--- config.mk ---
export PLATFORM = ihp-sg13g2
export DESIGN_NAME = gpio_pad_cfg_seq
export DESIGN_NICKNAME = d
export VERILOG_FILES = /design/src/rtl/gpio_pad_cfg_seq.sv
export SDC_FILE = /design/constraint.sdc
export NUM_CORES = 1
export LEC_CHECK = 0
export ABC_AREA = 0
export BUFFER_PORTS_ARGS = -buffer_cell sg13g2_buf_2
export CAP_MARGIN = 20
export CELL_PAD_IN_SITES_DETAIL_PLACEMENT = 0
export CELL_PAD_IN_SITES_GLOBAL_PLACEMENT = 1
export CORE_MARGIN = 24
export CORE_UTILIZATION = 25
export DETAILED_ROUTE_END_ITERATION = 10
export PLACE_DENSITY_LB_ADDON = 0.05
export SYNTH_ARGS = -nofsm -noshare
export SYNTH_HDL_FRONTEND = slang
export SYNTH_SLANG_ARGS = --single-unit
--- constraint.sdc ---
create_clock -name clk_i -period 2.9 [get_ports clk_i]
set_clock_uncertainty 0.15 [all_clocks]
set_input_delay 0.29 -clock clk_i [delete_from_list [all_inputs] [get_ports clk_i]]
set_output_delay 0.29 -clock clk_i [all_outputs]
set_load 0.005 [all_outputs]
--- src/rtl/gpio_pad_cfg_seq.sv ---
// gpio_pad_cfg_seq
//   Static mode-pin sequencer for N sky130 gpiov2 pads. Each single-pad
//   reconfiguration request is applied glitch-free in five steps: isolate the
//   pad output, settle, load the new config, settle again, then release.
//
//   Optional feature macro: GPIO_PAD_CFG_SEQ_STARTUP_EN
//     defined   : after reset all pads are isolated at 8'h80 and are walked to
//                 DEFAULT_CFG one at a time before requests are accepted.
//     undefined : pads leave reset at DEFAULT_CFG, not isolated, ready at once.
//
// Ports
//   clk_i, rst_i          clock, synchronous active-high reset
//   req_valid_i/ready_o   request handshake
//   req_pad_i, req_cfg_i  target pad index and new config word
//   done_o, err_o         completion pulse; err_o marks a rejected index
//   busy_o                sequencer not idle
//   core_oe_n_i           core output enables (active-low)
//   pad_*_o               pad mode pins; pad k owns bit k (DM: bits 3k+2:3k)
//
// Config word: [2:0] dm, [3] inp_dis, [4] slow, [5] vtrip_sel,
//              [6] ib_mode_sel, [7] oe_allow
//
// state    | meaning
// ---------+-----------------------------------------------------------
// IDLE     | ready for a request
// ISOLATE  | target pad forced tristate, SETTLE-cycle quiesce
// APPLY    | single cycle; config loaded at the exit edge
// RELEASE  | SETTLE-cycle quiesce with the new config in place
// DONE     | single cycle; isolation lifted, done_o pulse
// STARTUP  | (macro only) post-reset walk of all pads to DEFAULT_CFG
module gpio_pad_cfg_seq #(
  parameter int         N           = 8,
  parameter int         SETTLE      = 4,
  parameter logic [7:0] DEFAULT_CFG = 8'h02
) (
  input  logic                 clk_i,
  input  logic                 rst_i,
  input  logic                 req_valid_i,
  output logic                 req_ready_o,
  input  logic [$clog2(N)-1:0] req_pad_i,
  input  logic [7:0]           req_cfg_i,
  output logic                 done_o,
  output logic                 err_o,
  output logic                 busy_o,
  input  logic [N-1:0]         core_oe_n_i,
  output logic [N-1:0]         pad_oe_n_o,
  output logic [3*N-1:0]       pad_dm_o,
  output logic [N-1:0]         pad_inp_dis_o,
  output logic [N-1:0]         pad_slow_o,
  output logic [N-1:0]         pad_vtrip_sel_o,
  output logic [N-1:0]         pad_ib_mode_sel_o
);

  localparam int PW = $clog2(N);
  localparam int CW = $clog2(2*SETTLE+2);

  typedef enum logic [2:0] {
    S_IDLE    = 3'd0,
    S_ISOLATE = 3'd1,
    S_APPLY   = 3'd2,
    S_RELEASE = 3'd3,
`ifdef GPIO_PAD_CFG_SEQ_STARTUP_EN
    S_DONE    = 3'd4,
    S_STARTUP = 3'd5
`else
    S_DONE    = 3'd4
`endif
  } state_e;

`ifdef GPIO_PAD_CFG_SEQ_STARTUP_EN
  localparam state_e     RST_STATE = S_STARTUP;
  localparam logic [N-1:0] ISO_RST = {N{1'b1}};
  localparam logic [7:0] CFG_RST   = 8'h80;
  // Per-pad startup slot is 2*SETTLE+2 cycles, counted down to zero.
  localparam logic [CW-1:0] SC_INIT = CW'(2*SETTLE+1);
  localparam logic [CW-1:0] SC_APPLY = CW'(SETTLE+1);
`else
  localparam state_e     RST_STATE = S_IDLE;
  localparam logic [N-1:0] ISO_RST = '0;
  localparam logic [7:0] CFG_RST   = DEFAULT_CFG;
`endif

  state_e          state_q, state_d;
  logic [CW-1:0]   cnt_q;
  logic [PW-1:0]   pad_q;
  logic [7:0]      new_cfg_q;
  logic            err_q;
  logic [N-1:0]    iso_q;
  logic [7:0]      cfg_q [N];
  logic            pad_oor;

`ifdef GPIO_PAD_CFG_SEQ_STARTUP_EN
  logic [CW-1:0]   sc_q;
  logic [PW-1:0]   spad_q;
  logic            last_pad;
  assign last_pad = (32'(spad_q) == 32'(N-1));
`endif

  // Only reachable when N is not a power of two.
  assign pad_oor = (32'(req_pad_i) >= 32'(N));

  always_ff @(posedge clk_i) begin
    if (rst_i) state_q <= RST_STATE;
    else       state_q <= state_d;
  end

  always_comb begin
    state_d = state_q;
    unique case (state_q)
      S_IDLE:    if (req_valid_i) state_d = pad_oor ? S_DONE : S_ISOLATE;
      S_ISOLATE: if (cnt_q == '0) state_d = S_APPLY;
      S_APPLY:   state_d = S_RELEASE;
      S_RELEASE: if (cnt_q == '0) state_d = S_DONE;
      S_DONE:    state_d = S_IDLE;
`ifdef GPIO_PAD_CFG_SEQ_STARTUP_EN
      S_STARTUP: if ((sc_q == '0) && last_pad) state_d = S_IDLE;
`endif
      default:   state_d = S_IDLE;
    endcase
  end

  always_comb begin
    req_ready_o = (state_q == S_IDLE);
    busy_o      = (state_q != S_IDLE);
    done_o      = (state_q == S_DONE);
    err_o       = (state_q == S_DONE) & err_q;
  end

  always_ff @(posedge clk_i) begin
    if (rst_i) begin
      cnt_q     <= '0;
      pad_q     <= '0;
      new_cfg_q <= '0;
      err_q     <= 1'b0;
      iso_q     <= ISO_RST;
      for (int k = 0; k < N; k++) cfg_q[k] <= CFG_RST;
`ifdef GPIO_PAD_CFG_SEQ_STARTUP_EN
      sc_q      <= SC_INIT;
      spad_q    <= '0;
`endif
    end else begin
      unique case (state_q)
        S_IDLE: begin
          if (req_valid_i) begin
            pad_q     <= req_pad_i;
            new_cfg_q <= req_cfg_i;
            err_q     <= pad_oor;
            cnt_q     <= CW'(SETTLE-1);
            if (!pad_oor) iso_q[req_pad_i] <= 1'b1;
          end
        end
        // Reload on exit so RELEASE starts with a full count.
        S_ISOLATE: cnt_q <= (cnt_q == '0) ? CW'(SETTLE-1) : cnt_q - CW'(1);
        S_APPLY:   cfg_q[pad_q] <= new_cfg_q;
        S_RELEASE: begin
          if (cnt_q == '0) iso_q[pad_q] <= 1'b0;
          else             cnt_q <= cnt_q - CW'(1);
        end
`ifdef GPIO_PAD_CFG_SEQ_STARTUP_EN
        S_STARTUP: begin
          if (sc_q == SC_APPLY) cfg_q[spad_q] <= DEFAULT_CFG;
          if (sc_q == '0) begin
            iso_q[spad_q] <= 1'b0;
            sc_q          <= SC_INIT;
            spad_q        <= spad_q + PW'(1);
          end else begin
            sc_q <= sc_q - CW'(1);
          end
        end
`endif
        default: ;
      endcase
    end
  end

  for (genvar k = 0; k < N; k++) begin : g_pad
    assign pad_oe_n_o[k]        = core_oe_n_i[k] | iso_q[k] | ~cfg_q[k][7];
    assign pad_dm_o[3*k +: 3]   = cfg_q[k][2:0];
    assign pad_inp_dis_o[k]     = cfg_q[k][3];
    assign pad_slow_o[k]        = cfg_q[k][4];
    assign pad_vtrip_sel_o[k]   = cfg_q[k][5];
    assign pad_ib_mode_sel_o[k] = cfg_q[k][6];
  end

endmodule

### Word level (Yosys, flattened, before mapping)

Memories as Yosys holds them, arrays and structs flattened.
Cells that the tools add are included.

* bits in writable memories: 64
* word-level logic and storage cells: 81
* bits in registers: 26
* memories: 1
* output and inout port bits: 68
* input bits: 22

* $add $sub $neg: 1
* order comparisons: 4
* bitwise logic cells: 27
* equality and inequality tests: 8
* reduce and logical (&&, ||, !) cells: 12
* muxes and demuxes: 23

Memory list
* cfg_q: words 8, width 8, rd ports 8, clocked after memory_dff 0, write ports 8, RTL line 89 `logic [7:0] cfg_q [N];`

Operator list (count)
* 2-to-1 mux 8 bit: 3
* bitwise OR 1 bit: 16
* one-hot mux 8 bit (2 select lines): 1
* 2-to-1 mux 3 bit: 4
* 2-to-1 mux 4 bit: 3
* one-hot mux 3 bit (4 select lines): 1
* one-hot mux 4 bit (3 select lines): 1
* AND reduction 3 bit: 3
* AND 8 bit: 1
* less-than comparator 3 x 4 -> 1 bit, second input constant: 2
* 2-to-1 mux 1 bit: 8
* inequality test 2 bit, second input constant: 4
* NOT 1 bit: 8
* NOT 8 bit: 1
* bitwise OR 8 bit: 1
* OR reduction 8 bit: 1
* demux 1 bit (select 3 bit): 2
* equality test 3 x 2 -> 1 bit, second input constant: 2
* greater-or-equal comparator 3 x 1 -> 1 bit, second input constant: 2
* nonzero test 3 bit: 2
* zero test 4 bit: 1
* subtractor 4 x 1 -> 4 bit, second input constant: 1
* equality test 3 x 1 -> 1 bit, second input constant: 1
* equality test 3 bit, second input constant: 1
* other kinds (4): 5

### Depth between registers and ports, before layout

Gate-level depths: netlist (run 1).

* depth after elaboration: 8
* depth in mapped cells: 8
* depth with buffers taken out: 4

### Least setup slack after synthesis (run 1)

No wires, ideal clock.

* kind: in2reg
* from: in rst_i
* to: mem cfg_q[1][5]
* data arrival time: 1.105 ns
* setup time: 0.127 ns
* setup slack: 1.518 ns
* required time: 2.623 ns
* stages on the path: 8
* path buffers: 4
* cell sequence: buf_8 > or2_1 > buf_4 > buf_8 > nor4_2 > buf_8 > nand2_2 > o21ai_1

RTL lines
* start: declaration: RTL line 37 `input logic rst_i,`
* end: declaration: RTL line 89

==> results, run 1 <==
- The flow ran to the end, but the final reports show violations.
- The checks that failed: fanout limit.
- The wire length after detailed routing is 19300 um.
- The proportion of power drawn by the clock network is 38.8%.
- The part of the power in registers is 54.6%.
- The tightest hold margin is 0.0221 ns.
- The worst register-to-register path has a depth of 7.
- The max-slew violation total from the final report is 0.
- The signal on the critical path passes through or2_1 > buf_1 > nor4_2 > buf_1 > buf_1 > nor3_1 > a21oi_1.
- After synthesis the netlist holds a flip-flop and latch count of 90.
- Port buffering added 88 buffers.
- The slowest library cell on the worst path is sg13g2_buf_1.
- In this design, the stage delay of the slowest critical-path cell is 0.23 ns.
- The number of buffers added by the clock tree synthesis step is 17.
- The count of nets left with antenna violations once routing finished came out at 0.
- The area of the placeable core is 0.0312 mm2.
- STA classifies the critical path endpoint as a register.
- The clock tree from TritonCTS is built.
- Dividing the detail-routed via count by the number of cells gives 5.22.
- At the placement stage, the worst setup path has a slack of 1.07 ns.
- For this floorplan the total number of well-tap instances is 0.
- Of all nets on the critical path, the largest fanout is 8.
- The detailed router finished its first iteration with 116 violations.
- Once the floorplan was initialized, standard cells occupied 25.9% of the core.
- The initial antenna violation count was 0.
- The length of the first detailed-routing pass in iterations is 4.
- The net switching power is 0.000555 W.
- At the end of routability-driven placement, the weighted congestion stood at 0.514.
- The count of endpoints failing hold in the final timing report is 0.
- Row generation in the floorplan step produced 46 rows.
- Summed over its instances, the top area cell type makes up 54.5% of the synthesized netlist area.
- The die boundary height is 228 um.
- At the end of the flow, the number of nets in the layout was 689.
- STA puts the critical path data required time at 2.92 ns.
- After detailed routing, the Metal4 layer carries 63 um of wire.
- Internal power comes to 0.00262 W.
- The aggregate negative setup slack is 0 ns.
- The leading area contributor after synthesis is sg13g2_dfrbpq_1.
- The max-fanout violation count is 1.
- Clock-pin slew was measured on the worst setup and hold paths at 0.03 ns.
- The first global-routing pass estimated 28300 um of wire.
- The post-synthesis to final-layout area growth is 22.8%.
- In this run the cell area measured after placement is 0.00909 mm2.
- The kind of start point of the critical path is a register.
- In this run the clock root is driven by a sg13g2_buf_8.
- The synthesized instance count is 516.
- At the pin with the least slew margin, the transition time is 0.386 ns.
- The average wire length per cell after detail routing is 28.8 um.
- In this run the mean area of a mapped cell was 15.7 um2.
- The fraction of final layout cells sized beyond drive strength 1 is 17.6%.
- The TritonCTS sink count is 90.
- The post-synthesis sequential area ratio is 54.5%.
- The worst hold path passes through 3 cells.
- The net switching fraction of the power is 17.5%.
- Entering global routing, the biggest net connects 17 pins.
- The class of the most critical hold timing path is input pin to register.
- VDD sags by at most 4.67 mV.
- Combinational logic burns 6.6% of the power.
- The most used flip-flop cell after synthesis is sg13g2_dfrbpq_1.
- The maximum buffer depth of the clock tree is 2.
- In this run the number of H-tree levels came out at 4.
- The data arrival at the endpoint of the critical path is 1.72 ns.
- The worst hold path terminates at new_cfg_q[2].
- The synthesized netlist occupies a cell area of 0.00810 mm2.
- For this run, the top clock speed supported by timing is 588 MHz.
- In this run the horizontal extent of the chip is 228 um.
- The synthesized netlist contains 29 unique library cells.
- The wire length on Metal2 is 10200 um.
- For this run, the number of Yosys warnings is 1.
- Setup repair after global routing left no endpoint under its margin.
- The total global routing overflow is 0.
- In this run the register-to-register setup slack is 1.20 ns.
- In the post-synthesis netlist, the biggest area contributors are sg13g2_dfrbpq_1 (54%), sg13g2_nand2_1 (8.4%), sg13g2_o21ai_1 (8.0%).
- Setup violations remaining at the end of the flow were counted as 0.
- In this run the power density over the cells is 319 mW/mm2.
- Global routing used 5.10% of the available tracks.
- The final critical path time including I/O delays and setup is 1.70 ns.
- The later pin in the worst-skew pair is clocked with a latency of 0.30 ns.
- The post-DP HPWL is 15000 um.
- In the routed design, unresolved DRC markers number 0.
- The relative max-transition margin is 84.6%.
- The cell type with the highest occurrence count on the critical path is sg13g2_buf_1.
- Wire segments on Metal3 add up to 9020 um in the final route.
- The final critical-path setup slack is 1.20 ns.
- In this run the static leakage power is 1370 nW.
- The uppermost layer routed is Metal4.
- The number of global-route vias before repair came to 3672.
- After layout, the worst path uses 58.7% of the clock period.
- The startpoint identified for the worst register-to-register timing path is state_q[0].
- The worst setup path is of the register to register kind.
- Post-CTS timing repair inserted 0 buffers for setup.
- Once the clock tree was built, the resizer swapped 0 gates to a different size.
- The routed layout has 3505 vias.
- The die area is 0.0520 mm2.
- In this run the most critical hold path is launched from req_cfg_i[2].
- The number of buffers inserted for hold repair after clock tree synthesis is 0.
- The count of max-cap constraint violations is 0.
- The total inserted antenna cells is 0.
- The endpoint identified for the worst register-to-register timing path is cfg_q[1][1].
- In this run the count of I/O pins placed on the die edge is 90.
- The final standard cell area without fillers is 0.00994 mm2.
power groups by stage:
stage / clock, W / combinational, W / sequential, W
2_1_floorplan: 0 / 0.000152 / 0.00173
3_3_place_gp: 0 / 0.000211 / 0.00175
3_5_place_dp: 0 / 0.000211 / 0.00175
4_1_cts: 0.00127 / 0.000212 / 0.00173
5_1_grt: 0.00132 / 0.000239 / 0.00174
6_report: 0.00123 / 0.000210 / 0.00173
cell usage in the layout (no fill, tap or decap), drive strengths merged, types with 3 or more instances in the layout:
| master | count |
|---|---|
| a21oi | 22 |
| and2 | 4 |
| buf | 148 |
| dfrbpq | 90 |
| dlygate4sd3 | 4 |
| inv | 15 |
| nand2 | 98 |
| nand2b | 62 |
| nand4 | 3 |
| nor2 | 14 |
| nor2b | 12 |
| nor3 | 18 |
| nor4 | 8 |
| o21ai | 71 |
| or2 | 3 |
| tiehi | 90 |
critical path: cells and delay by family (launching register included):
family                 cells  cell delay, ns
and+or+nand+nor            3            0.50
DFF                        1            0.22
AOI/OAI and AO/OA          1            0.07
buffers and inverters      3            0.64
sequential cells by signal, indices dropped and copies added, names as in the netlist:
name	count
cfg_q	64
cnt_q	4
iso_q	8
new_cfg_q	8
pad_q	3
state_q	3
cells in the mapped netlist (2+ instances only):
cell and number:
sg13g2_nor2b_1 12, sg13g2_nor2_1 14, sg13g2_nor4_2 4, sg13g2_buf_8 4
sg13g2_nor3_2 4, sg13g2_or2_1 3, sg13g2_nand4_1 3, sg13g2_nand2_1 94
sg13g2_a21oi_1 22, sg13g2_buf_1 77, sg13g2_o21ai_1 71, sg13g2_nor4_1 4
sg13g2_nand2b_1 61, sg13g2_a22oi_1 2, sg13g2_and2_1 4, sg13g2_nor3_1 14
sg13g2_nand2_2 4, sg13g2_dfrbpq_1 90, sg13g2_nand3b_1 2, sg13g2_inv_1 9
sg13g2_buf_2 10
how the worst max path moves through the flow:
stage / from / to / cells after the start
2_1_floorplan: rst_i / cfg_q[1][5] / 8
3_3_place_gp: rst_i / cfg_q[1][1] / 8
3_5_place_dp: rst_i / cfg_q[1][1] / 8
4_1_cts: state_q[0] / cfg_q[1][1] / 7
5_1_grt: state_q[0] / cfg_q[1][1] / 7
6_report: state_q[0] / cfg_q[1][1] / 7
cell type report:
class | instances | area, um2
inverter | 9 | 49.0
tie | 91 | 660
multi-input combinational | 323 | 2860
clock buffer | 17 | 749
timing repair buffer | 135 | 1180
fill | 2119 | 21300
clock inverter | 6 | 32.7
sequential | 90 | 4410
stage by stage:
step                      cells  util, %  power, W
final                       671     31.8   0.00318
after global routing        671     31.8   0.00329
after CTS                   667     31.6   0.00321
after detailed placement    644     29.1   0.00196
after global placement      644     29.1   0.00196
after floorplan             605        -   0.00189
cell families (layout without fill, tap and decap cells):
| kind of cell | count (synthesis) | after routing | synth area share [%] |
|---|---|---|---|
| and+or+nand+nor | 226 | 226 | 24.3 |
| buffers and inverters | 101 | 167 | 9.97 |
| AOI/OAI and AO/OA | 96 | 96 | 10.9 |
| DFF | 90 | 90 | 54.5 |
| other | 2 | 91 | 0.179 |
| xor gates and xnor gates | 1 | 1 | 0.179 |
per-layer routing:
layer | track usage, % | vias to the layer above
Metal5 | 0 | -
Metal1 | - | 1914
Metal3 | 8.53 | 14
Metal4 | 0 | 0
Metal2 | 12.2 | 1577
No activity file was read; power rests on OpenSTA's default activity.
==> run 2, diff against run 1 <==
==> constraint.sdc (replaced) <==
create_clock -name clk_i -period 1.6 [get_ports clk_i]
set_clock_uncertainty 0.15 [all_clocks]
set_input_delay 0.16 -clock clk_i [delete_from_list [all_inputs] [get_ports clk_i]]
set_output_delay 0.16 -clock clk_i [all_outputs]
set_load 0.005 [all_outputs]
==> run 2 against run 1 <==
Compared with the run above: the run still ends with fanout limit unresolved; global-route usage barely moved; wire length rose by 0.56%; total power rose by 83%; clock power rose by 83%; critical path type is now input pin to register; largest power group unchanged.
==> results, run 2 (same netlist as run 1, synthesis figures left out) <==
- The run finished, with violations left.
- The checks that failed: fanout limit.
- Walking the worst path, the cells encountered are dlygate4sd3_1 > buf_2 > or2_1 > buf_1 > nor3_2 > buf_1 > nand2_1 > o21ai_1.
- The worst setup path is launched from an input pin.
- The count of vias placed by the detailed router is 3523 (+0.51%).
- The cell type with the highest occurrence count on the critical path is sg13g2_buf_1.
- The average wire length per cell after detail routing is 27.9 um (-3.1%).
- TritonCTS built the clock tree.
- The count of endpoints failing hold in the final timing report is 0 (unchanged).
- The clock-pin slew on the worst setup and hold paths is 0.03 ns (about the same).
- The most frequent standard cell in the layout excluding fill and tap cells is sg13g2_nand2_1.
- The peak fanout along the critical path is 8 (unchanged).
- The reported leakage power is 1350 nW (-0.97%).
- In the final layout, the registers with the most flip-flops are cfg_q (64), iso_q (8), new_cfg_q (8).
- More flip-flops sit in one register than any other, and that register is cfg_q.
- The post-detailed-route via-to-cell ratio came to 5.06 (-3.1%).
- The total global routing overflow is 0 (unchanged).
- The length of the first detailed-routing pass in iterations is 4 (unchanged).
- The fraction of final layout cells sized beyond drive strength 1 is 17.7% (+0.087 points).
- The number of flip-flops in the largest register came to 64 (unchanged).
- Setup repair after global routing left no endpoint under its margin.
- The kind of cell with the highest combined delay on the critical path is buffers and inverters.
- The start point of the critical path is rst_i.
- The die area came to 0.0520 mm2 (unchanged).
- The data arrival at the endpoint of the critical path is 1.52 ns (-0.20 ns).
- The post-DP HPWL is 15200 um (+1.6%).
- The peak supply drop is 8.06 mV (+73%).
- The number of H-tree branching levels came to 4 (unchanged).
- The number of placement rows is 46 (unchanged).
- The class of the most critical hold timing path is input pin to register.
- The worst setup path is captured at a register.
- The total inserted antenna cells is 0 (unchanged).
- The relative max-transition margin came to 86.0% (+1.4 points).
- The max-fanout violation count is 1 (unchanged).
- The number of DRC markers after the initial detailed-route iteration came to 123 (+6.0%).
- The residual DRC count is 0 (unchanged).
- The area of the placeable core came to 0.0312 mm2 (unchanged).
- The highest achievable clock rate is 669 MHz.
- The global-route wire length before repair is 28600 um (+1.2%).
- The final critical path time including I/O delays and setup is 1.49 ns.
- The largest net degree at the start of global routing came to 17 (unchanged).
- The final core utilization is 32.8% (+0.98 points).
- The post-synthesis to final-layout area growth is 26.6%.
- The final setup violation count came to 0 (unchanged).
- The max-slew violation total from the final report is 0 (unchanged).
- The number of global-route vias before repair is 3816 (+3.9%).
- The number of nets in the finished design came to 714 (+3.6%).
- The worst setup path is of the input pin to register kind.
- The reg2reg setup slack came to 0.19 ns (-1.01 ns).
- The pin slew with the least headroom to its limit came to 0.351 ns (-0.0346 ns).
- The number of tap instances is 0 (unchanged).
- The aggregate global-route resource usage is 5.14% (+0.039 points).
- The final estimated routing congestion in global placement came to 0.513 (-0.16%).
- The number of buffers inserted by port buffering is 88 (unchanged).
- The wire length after detailed routing came to 19400 um (+0.56%).
- In the layout the commonest cells are sg13g2_nand2_1 (94), sg13g2_dfrbpq_1 (90), sg13g2_tiehi (90), sg13g2_buf_2 (90), sg13g2_o21ai_1 (71).
- The die boundary height is 228 um (unchanged).
- The count of max-cap constraint violations is 0 (unchanged).
- The number of fill cells in the layout is 2097 (-1.0%).
- The power per standard cell area is 566 mW/mm2 (+77%).
- The overall die width is 228 um (unchanged).
- The reg-to-reg critical path startpoint is state_q[1].
- The end of the worst register-to-register path is cfg_q[3][6].
- The tree is rooted in a sg13g2_buf_8.
- The top-level port count is 90 (unchanged).
- In this run the worst setup path terminates at cfg_q[3][6].
- The number of buffers and inverters on the critical path came to 4 (+1).
- The worst stage delay on the critical path is 0.36 ns (+0.13 ns).
- The remaining antenna violation count came to 0 (unchanged).
- The clock insertion delay at the later pin of the skew report is 0.30 ns (about the same).
- The number of gates on the worst path with buffers counted is 8 (+1).
- The starting density of the core is 25.9% (unchanged).
- The cell count of the worst reg-to-reg path was 5 (-2).
- The aggregate negative setup slack came to 0 ns (unchanged).
- For this design, the slowest cell found on the critical path is sg13g2_dlygate4sd3_1.
- The TritonCTS sink count was 90 (unchanged).
- The data required time of the critical path was 1.62 ns (-1.30 ns).
- The maximum buffer depth of the clock tree was 2 (unchanged).
- The number of buffers added by the clock tree synthesis step is 17 (unchanged).
- The final critical path takes up 93.4% of the cycle.
- The initial antenna violation count came to 0 (unchanged).
==> run 2: cell count changes in the layout (fill, tap and decap cells not counted) <==
cell / change
sg13g2_buf_8: +3
sg13g2_buf_2: +2
sg13g2_buf_1: +12
sg13g2_dlygate4sd3_1: +8
==> run 2: how the worst min path moves through the flow <==
stage	to	slack, ns	startpoint	depth (start not counted)
after floorplan	cnt_q[3]	0.11	cnt_q[3]	2
after global placement	cfg_q[6][5]	0.14	cfg_q[6][5]	2
after detailed placement	cnt_q[3]	0.14	cnt_q[3]	2
after CTS	cnt_q[3]	0.03	req_valid_i	4
after global routing	cnt_q[3]	0.04	req_valid_i	4
final	cnt_q[3]	0.05	req_valid_i	4
==> run 2: through the flow <==
| stage | instances | setup WS (ns) | power (W) | hold slack (ns) | instance area (um2) |
|---|---|---|---|---|---|
| after detailed placement | 660 | 0.133 | 0.00357 | 0.139 | 9240 |
| after global routing | 696 | 0.00173 | 0.00603 | 0.0398 | 10200 |
| after CTS | 695 | 0.0817 | 0.00588 | 0.0268 | 10200 |
| after floorplan | 605 | 0.348 | 0.00342 | 0.115 | 8740 |
| after global placement | 660 | 0.160 | 0.00357 | 0.141 | 9240 |
| final | 696 | 0.106 | 0.00580 | 0.0518 | 10200 |
==> run 2: repair_timing <==
action / CTS / global route
setup buffers: 0 / 1
gates resized for setup: 0 / 1
endpoints found under the hold margin: 20 / 0
hold buffers: 12 / 0
endpoints found under the setup margin: 0 / 4
==> run 2: tightest hold or removal path, stage by stage <==
cell and delay (ns):
sg13g2_buf_2 0.11, sg13g2_a22oi_1 0.09, sg13g2_nor2_1 0.06, sg13g2_nor3_1 0.04
==> run 2: cell type report <==
type                    instances  area [um2]  area share, %
tie cells                      91         660           6.44
clock buffers                  17         749           7.31
inverters                       9        49.0          0.478
flip-flops and latches         90        4410           43.0
repair buffers                160        1480           14.5
clock inverters                 6        32.7          0.319
multi-input cells             323        2860           28.0
==> run 2: metal layers <==
metal	share of wire (%)	vias up	track usage [%]	routed length, um
Metal1	-	1969	-	-
Metal2	54	1538	12.4	10500
Metal3	45	16	8.55	8790
Metal4	0.48	0	0	93
Metal5	0	-	0	0
==> run 2: power by group <==
part           internal [W]  switching (W)  total, W
Clock               0.00151       0.000739   0.00225
Sequential          0.00310      0.0000538   0.00315
Combinational      0.000164       0.000235  0.000399
Total               0.00477        0.00103   0.00580
==> run 3, diff against run 2 <==
--- a/config.mk
+++ b/config.mk
@@ -5,12 +5,11 @@
 export SDC_FILE = /design/constraint.sdc
 export NUM_CORES = 1
 export LEC_CHECK = 0
-export ABC_AREA = 0
+export ABC_AREA = 1
 export BUFFER_PORTS_ARGS = -buffer_cell sg13g2_buf_2
 export CAP_MARGIN = 20
 export CELL_PAD_IN_SITES_DETAIL_PLACEMENT = 0
 export CELL_PAD_IN_SITES_GLOBAL_PLACEMENT = 1
-export CORE_MARGIN = 24
 export CORE_UTILIZATION = 25
 export DETAILED_ROUTE_END_ITERATION = 10
 export PLACE_DENSITY_LB_ADDON = 0.05
==> constraint.sdc (replaced) <==
create_clock -name clk_i -period 1.6 [get_ports clk_i]
set_clock_uncertainty 0.15 [all_clocks]
set_input_delay 0.24 -clock clk_i [delete_from_list [all_inputs] [get_ports clk_i]]
set_output_delay 0.24 -clock clk_i [all_outputs]
set_load 0.005 [all_outputs]
==> run 3 against run 2 <==
Compared with the run above: wire length down 12%; register-to-register slack better by 0.06 ns; largest cell class unchanged; final cell count down 7.5%; sequential power up 3%; die area fell by 16%; via count shrank 6.4%; highest routed layer is now Metal5; largest power group unchanged; global-route usage grew 0.32 points; the run still ends with fanout limit unresolved; non-clock buffer count fell by 47; synthesized area fell by 7.1%; maximum frequency grew 10%.
==> results, run 3 <==
- The run finished, with violations left.
- The checks that failed: fanout limit.
- The worst setup timing slack at the placement stage was 0.219 ns (+0.0866 ns).
- The count of max-cap constraint violations is 0 (unchanged).
- The global-route wire length before repair came to 25600 um (-11%).
- The worst setup path is launched from a register.
- The type of the worst setup path is register to register.
- The area share of the largest cell type after synthesis is 58.6% (+4.2 points).
- The average wire length per cell after detail routing is 26.5 um (-4.9%).
- The number of placement rows is 45 (-2.2%).
- The final estimated routing congestion in global placement is 0.478 (-6.8%).
- The count of vias placed by the detailed router is 3298 (-6.4%).
- The aggregate negative setup slack is 0 ns (unchanged).
- The power per standard cell area is 633 mW/mm2 (+12%).
- TritonCTS built the clock tree.
- The cell count after placement is 616 (-6.7%).
- The residual DRC count was 0 (unchanged).
- The initial antenna violation count is 0 (unchanged).
- Among all flip-flop cells after synthesis, the most frequent one is sg13g2_dfrbpq_1.
- The largest registers in the layout are cfg_q (64), iso_q (8), new_cfg_q (8).
- The number of distinct library cells after synthesis is 21 (-28%).
- The wire length after detailed routing is 17100 um (-12%).
- The highest achievable clock rate came to 739 MHz (+10%).
- The clock insertion delay at the later pin of the skew report is 0.30 ns (about the same).
- The total inserted antenna cells is 0 (unchanged).
- The die area is 0.0434 mm2 (-16%).
- The die boundary height is 208 um (-8.6%).
- The final clock period utilization by the worst path is 84.6% (-8.8 points).
- The class of the most critical hold timing path is input pin to register.
- The final core utilization was 32.4% (-0.44 points).
- The maximum buffer depth of the clock tree is 2 (unchanged).
- The post-DP HPWL was 13300 um (-12%).
- The number of nets in the finished design is 662 (-7.3%).
- The data arrival at the endpoint of the critical path is 1.37 ns (-0.15 ns).
- The synthesized instance count was 481 (-6.8%).
- The library cells used most frequently in the layout, excluding fill and tap cells, are sg13g2_nand2_1 (120), sg13g2_dfrbpq_1 (90), sg13g2_tiehi (90), sg13g2_buf_2 (89), sg13g2_o21ai_1 (69).
- The post-synthesis sequential area ratio was 58.6% (+4.2 points).
- The number of DRC markers after the initial detailed-route iteration is 79 (-36%).
- The post-detailed-route via-to-cell ratio is 5.12 (+1.2%).
- The non-filler instance count after layout was 644 (-7.5%).
- The number of buffers added by the clock tree synthesis step is 17 (unchanged).
- In the post-synthesis netlist, the cell with the most instances is sg13g2_nand2_1.
- The clock-pin slew on the worst setup and hold paths is 0.03 ns (about the same).
- The area of the placeable core came to 0.0294 mm2 (-5.8%).
- The pin slew with the least headroom to its limit was 0.372 ns (+0.0210 ns).
- The final critical-path setup slack is 0.247 ns (+0.141 ns).
- The peak fanout along the critical path is 8 (unchanged).
- The number of buffers added for setup after CTS was 0 (unchanged).
- The length of the first detailed-routing pass in iterations came to 4 (unchanged).
- The average instance area after synthesis is 15.6 um2 (-0.37%).
- The number of flip-flops in the largest register is 64 (unchanged).
- The TritonCTS sink count was 90 (unchanged).
- The count of endpoints failing hold in the final timing report is 0 (unchanged).
- Ranked by flip-flop count, first place goes to cfg_q.
- The max-slew violation total from the final report is 0 (unchanged).
- The most frequent standard cell in the layout excluding fill and tap cells is sg13g2_nand2_1.
- The data required time of the critical path is 1.62 ns (about the same).
- The warning count from the yosys run came to 1 (unchanged).
- Ranked by instance count, the synthesized netlist is headed by sg13g2_nand2_1 (120), sg13g2_dfrbpq_1 (90), sg13g2_o21ai_1 (69).
- The number of register bits inferred by synthesis came to 90 (unchanged).
- The final critical path time including I/O delays and setup came to 1.35 ns (-0.141 ns).
- The reported leakage power was 1280 nW (-5.5%).
- The number of buffers inserted for hold repair after clock tree synthesis came to 5 (-7).
- The slowest library cell on the worst path is sg13g2_dfrbpq_1.
- The root buffer cell is sg13g2_buf_8.
- The starting density of the core is 25.6% (-0.36 points).
- After synthesis, the cell types taking the most area are sg13g2_dfrbpq_1 (59%), sg13g2_nand2_1 (12%), sg13g2_o21ai_1 (8.3%).
- The leading area contributor after synthesis is sg13g2_dfrbpq_1.
- The post-synthesis cell area is 0.00752 mm2 (-7.1%).
- The number of tap instances is 0 (unchanged).
- The top-level port count is 90 (unchanged).
- The worst stage delay on the critical path is 0.21 ns (-0.15 ns).
- The remaining antenna violation count came to 0 (unchanged).
- The fraction of final layout cells sized beyond drive strength 1 came to 20.3% (+2.7 points).
- The peak supply drop was 19.6 mV (+140%).
- Traced cell by cell, the critical path runs through inv_2 > nand3_1 > nor2_2 > inv_2 > buf_1 > buf_1 > a21oi_1.
- The number of buffers inserted by port buffering came to 88 (unchanged).
- The number of cells upsized or downsized after cts is 0 (unchanged).
- The number of H-tree branching levels is 4 (unchanged).
- The post-synthesis to final-layout area growth is 26.6% (about the same).
- The final setup violation count is 0 (unchanged).
- The relative max-transition margin is 85.2% (-0.84 points).
- The max-fanout violation count is 1 (unchanged).
- The overall power was 0.00603 W (+3.9%).
- The aggregate global-route resource usage was 5.46% (+0.32 points).
- The largest net degree at the start of global routing is 17 (unchanged).
- The number of global-route vias before repair is 3554 (-6.9%).
- The total global routing overflow came to 0 (unchanged).
- The worst setup path is captured at a register.
- Setup repair after global routing left no endpoint under its margin.
- The overall die width was 208 um (-8.6%).
==> run 3: changes by cell type in the layout (fill, tap and decap cells not counted), sizes merged, moves of 4 or more <==
| cell | before | now |
|---|---|---|
| nor3 | 18 | 5 |
| a21oi | 22 | 34 |
| and2 | 4 | 0 |
| nand4 | 3 | 8 |
| nor2 | 14 | 30 |
| dlygate4sd3 | 12 | 5 |
| inv | 15 | 45 |
| nand2b | 62 | 3 |
| buf | 165 | 125 |
| nand2 | 98 | 130 |
| nor4 | 8 | 0 |
| nor2b | 12 | 0 |
==> run 3: worst paths after layout <==
check,from,end,slack (ns),cells past startpoint
worst max-delay path,state_q[1],new_cfg_q[0],0.25,7
worst min-delay path,req_cfg_i[5],new_cfg_q[5],0.02,3
worst max register to register,state_q[1],new_cfg_q[0],0.25,7
worst min register to register,cnt_q[3],cnt_q[3],0.13,2
==> run 3: layout make-up <==
type	instances	area, um2
Tie cell	91	660
Inverter	39	232
Clock inverter	6	32.7
Fill cell	1986	19900
Multi-Input combinational cell	288	2410
Timing Repair Buffer	113	1030
Clock buffer	17	749
Sequential cell	90	4410
==> run 3: cell families after synthesis <==
group                  Yosys count  synth area share (%)
buffers and inverters          101                  9.12
AND/OR/NAND/NOR                181                  19.0
AO/OA/AOI/OAI                  107                  13.0
other                            2                 0.193
flip-flops                      90                  58.6
==> run 3: worst max-delay path, delay by kind of cell, from the launching register on <==
family          cells  cell delay (ns)
compound gates      1             0.10
buf+inv             4             0.44
flops               1             0.21
simple gates        2             0.32
==> run 3: per-layer routing <==
| layer | global-route usage, % | wire length [um] |
|---|---|---|
| Metal3 | 9.45 | 8160 |
| Metal2 | 12.7 | 8790 |
| Metal4 | 0 | 117 |
| Metal5 | 0 | 18 |
==> run 3: power breakdown <==
group / total [W] / switching (W) / internal [W]
Combinational: 0.000554 / 0.000391 / 0.000164
Sequential: 0.00324 / 0.0000638 / 0.00318
Clock: 0.00223 / 0.000719 / 0.00151
==> run 3: through the flow <==
step                hold WS [ns]  area, um2
detailed placement         0.122       8660
floorplan                  0.109       8160
global route              0.0160       9520
CTS                      0.00510       9520
finish                    0.0181       9520
global placement           0.122       8660
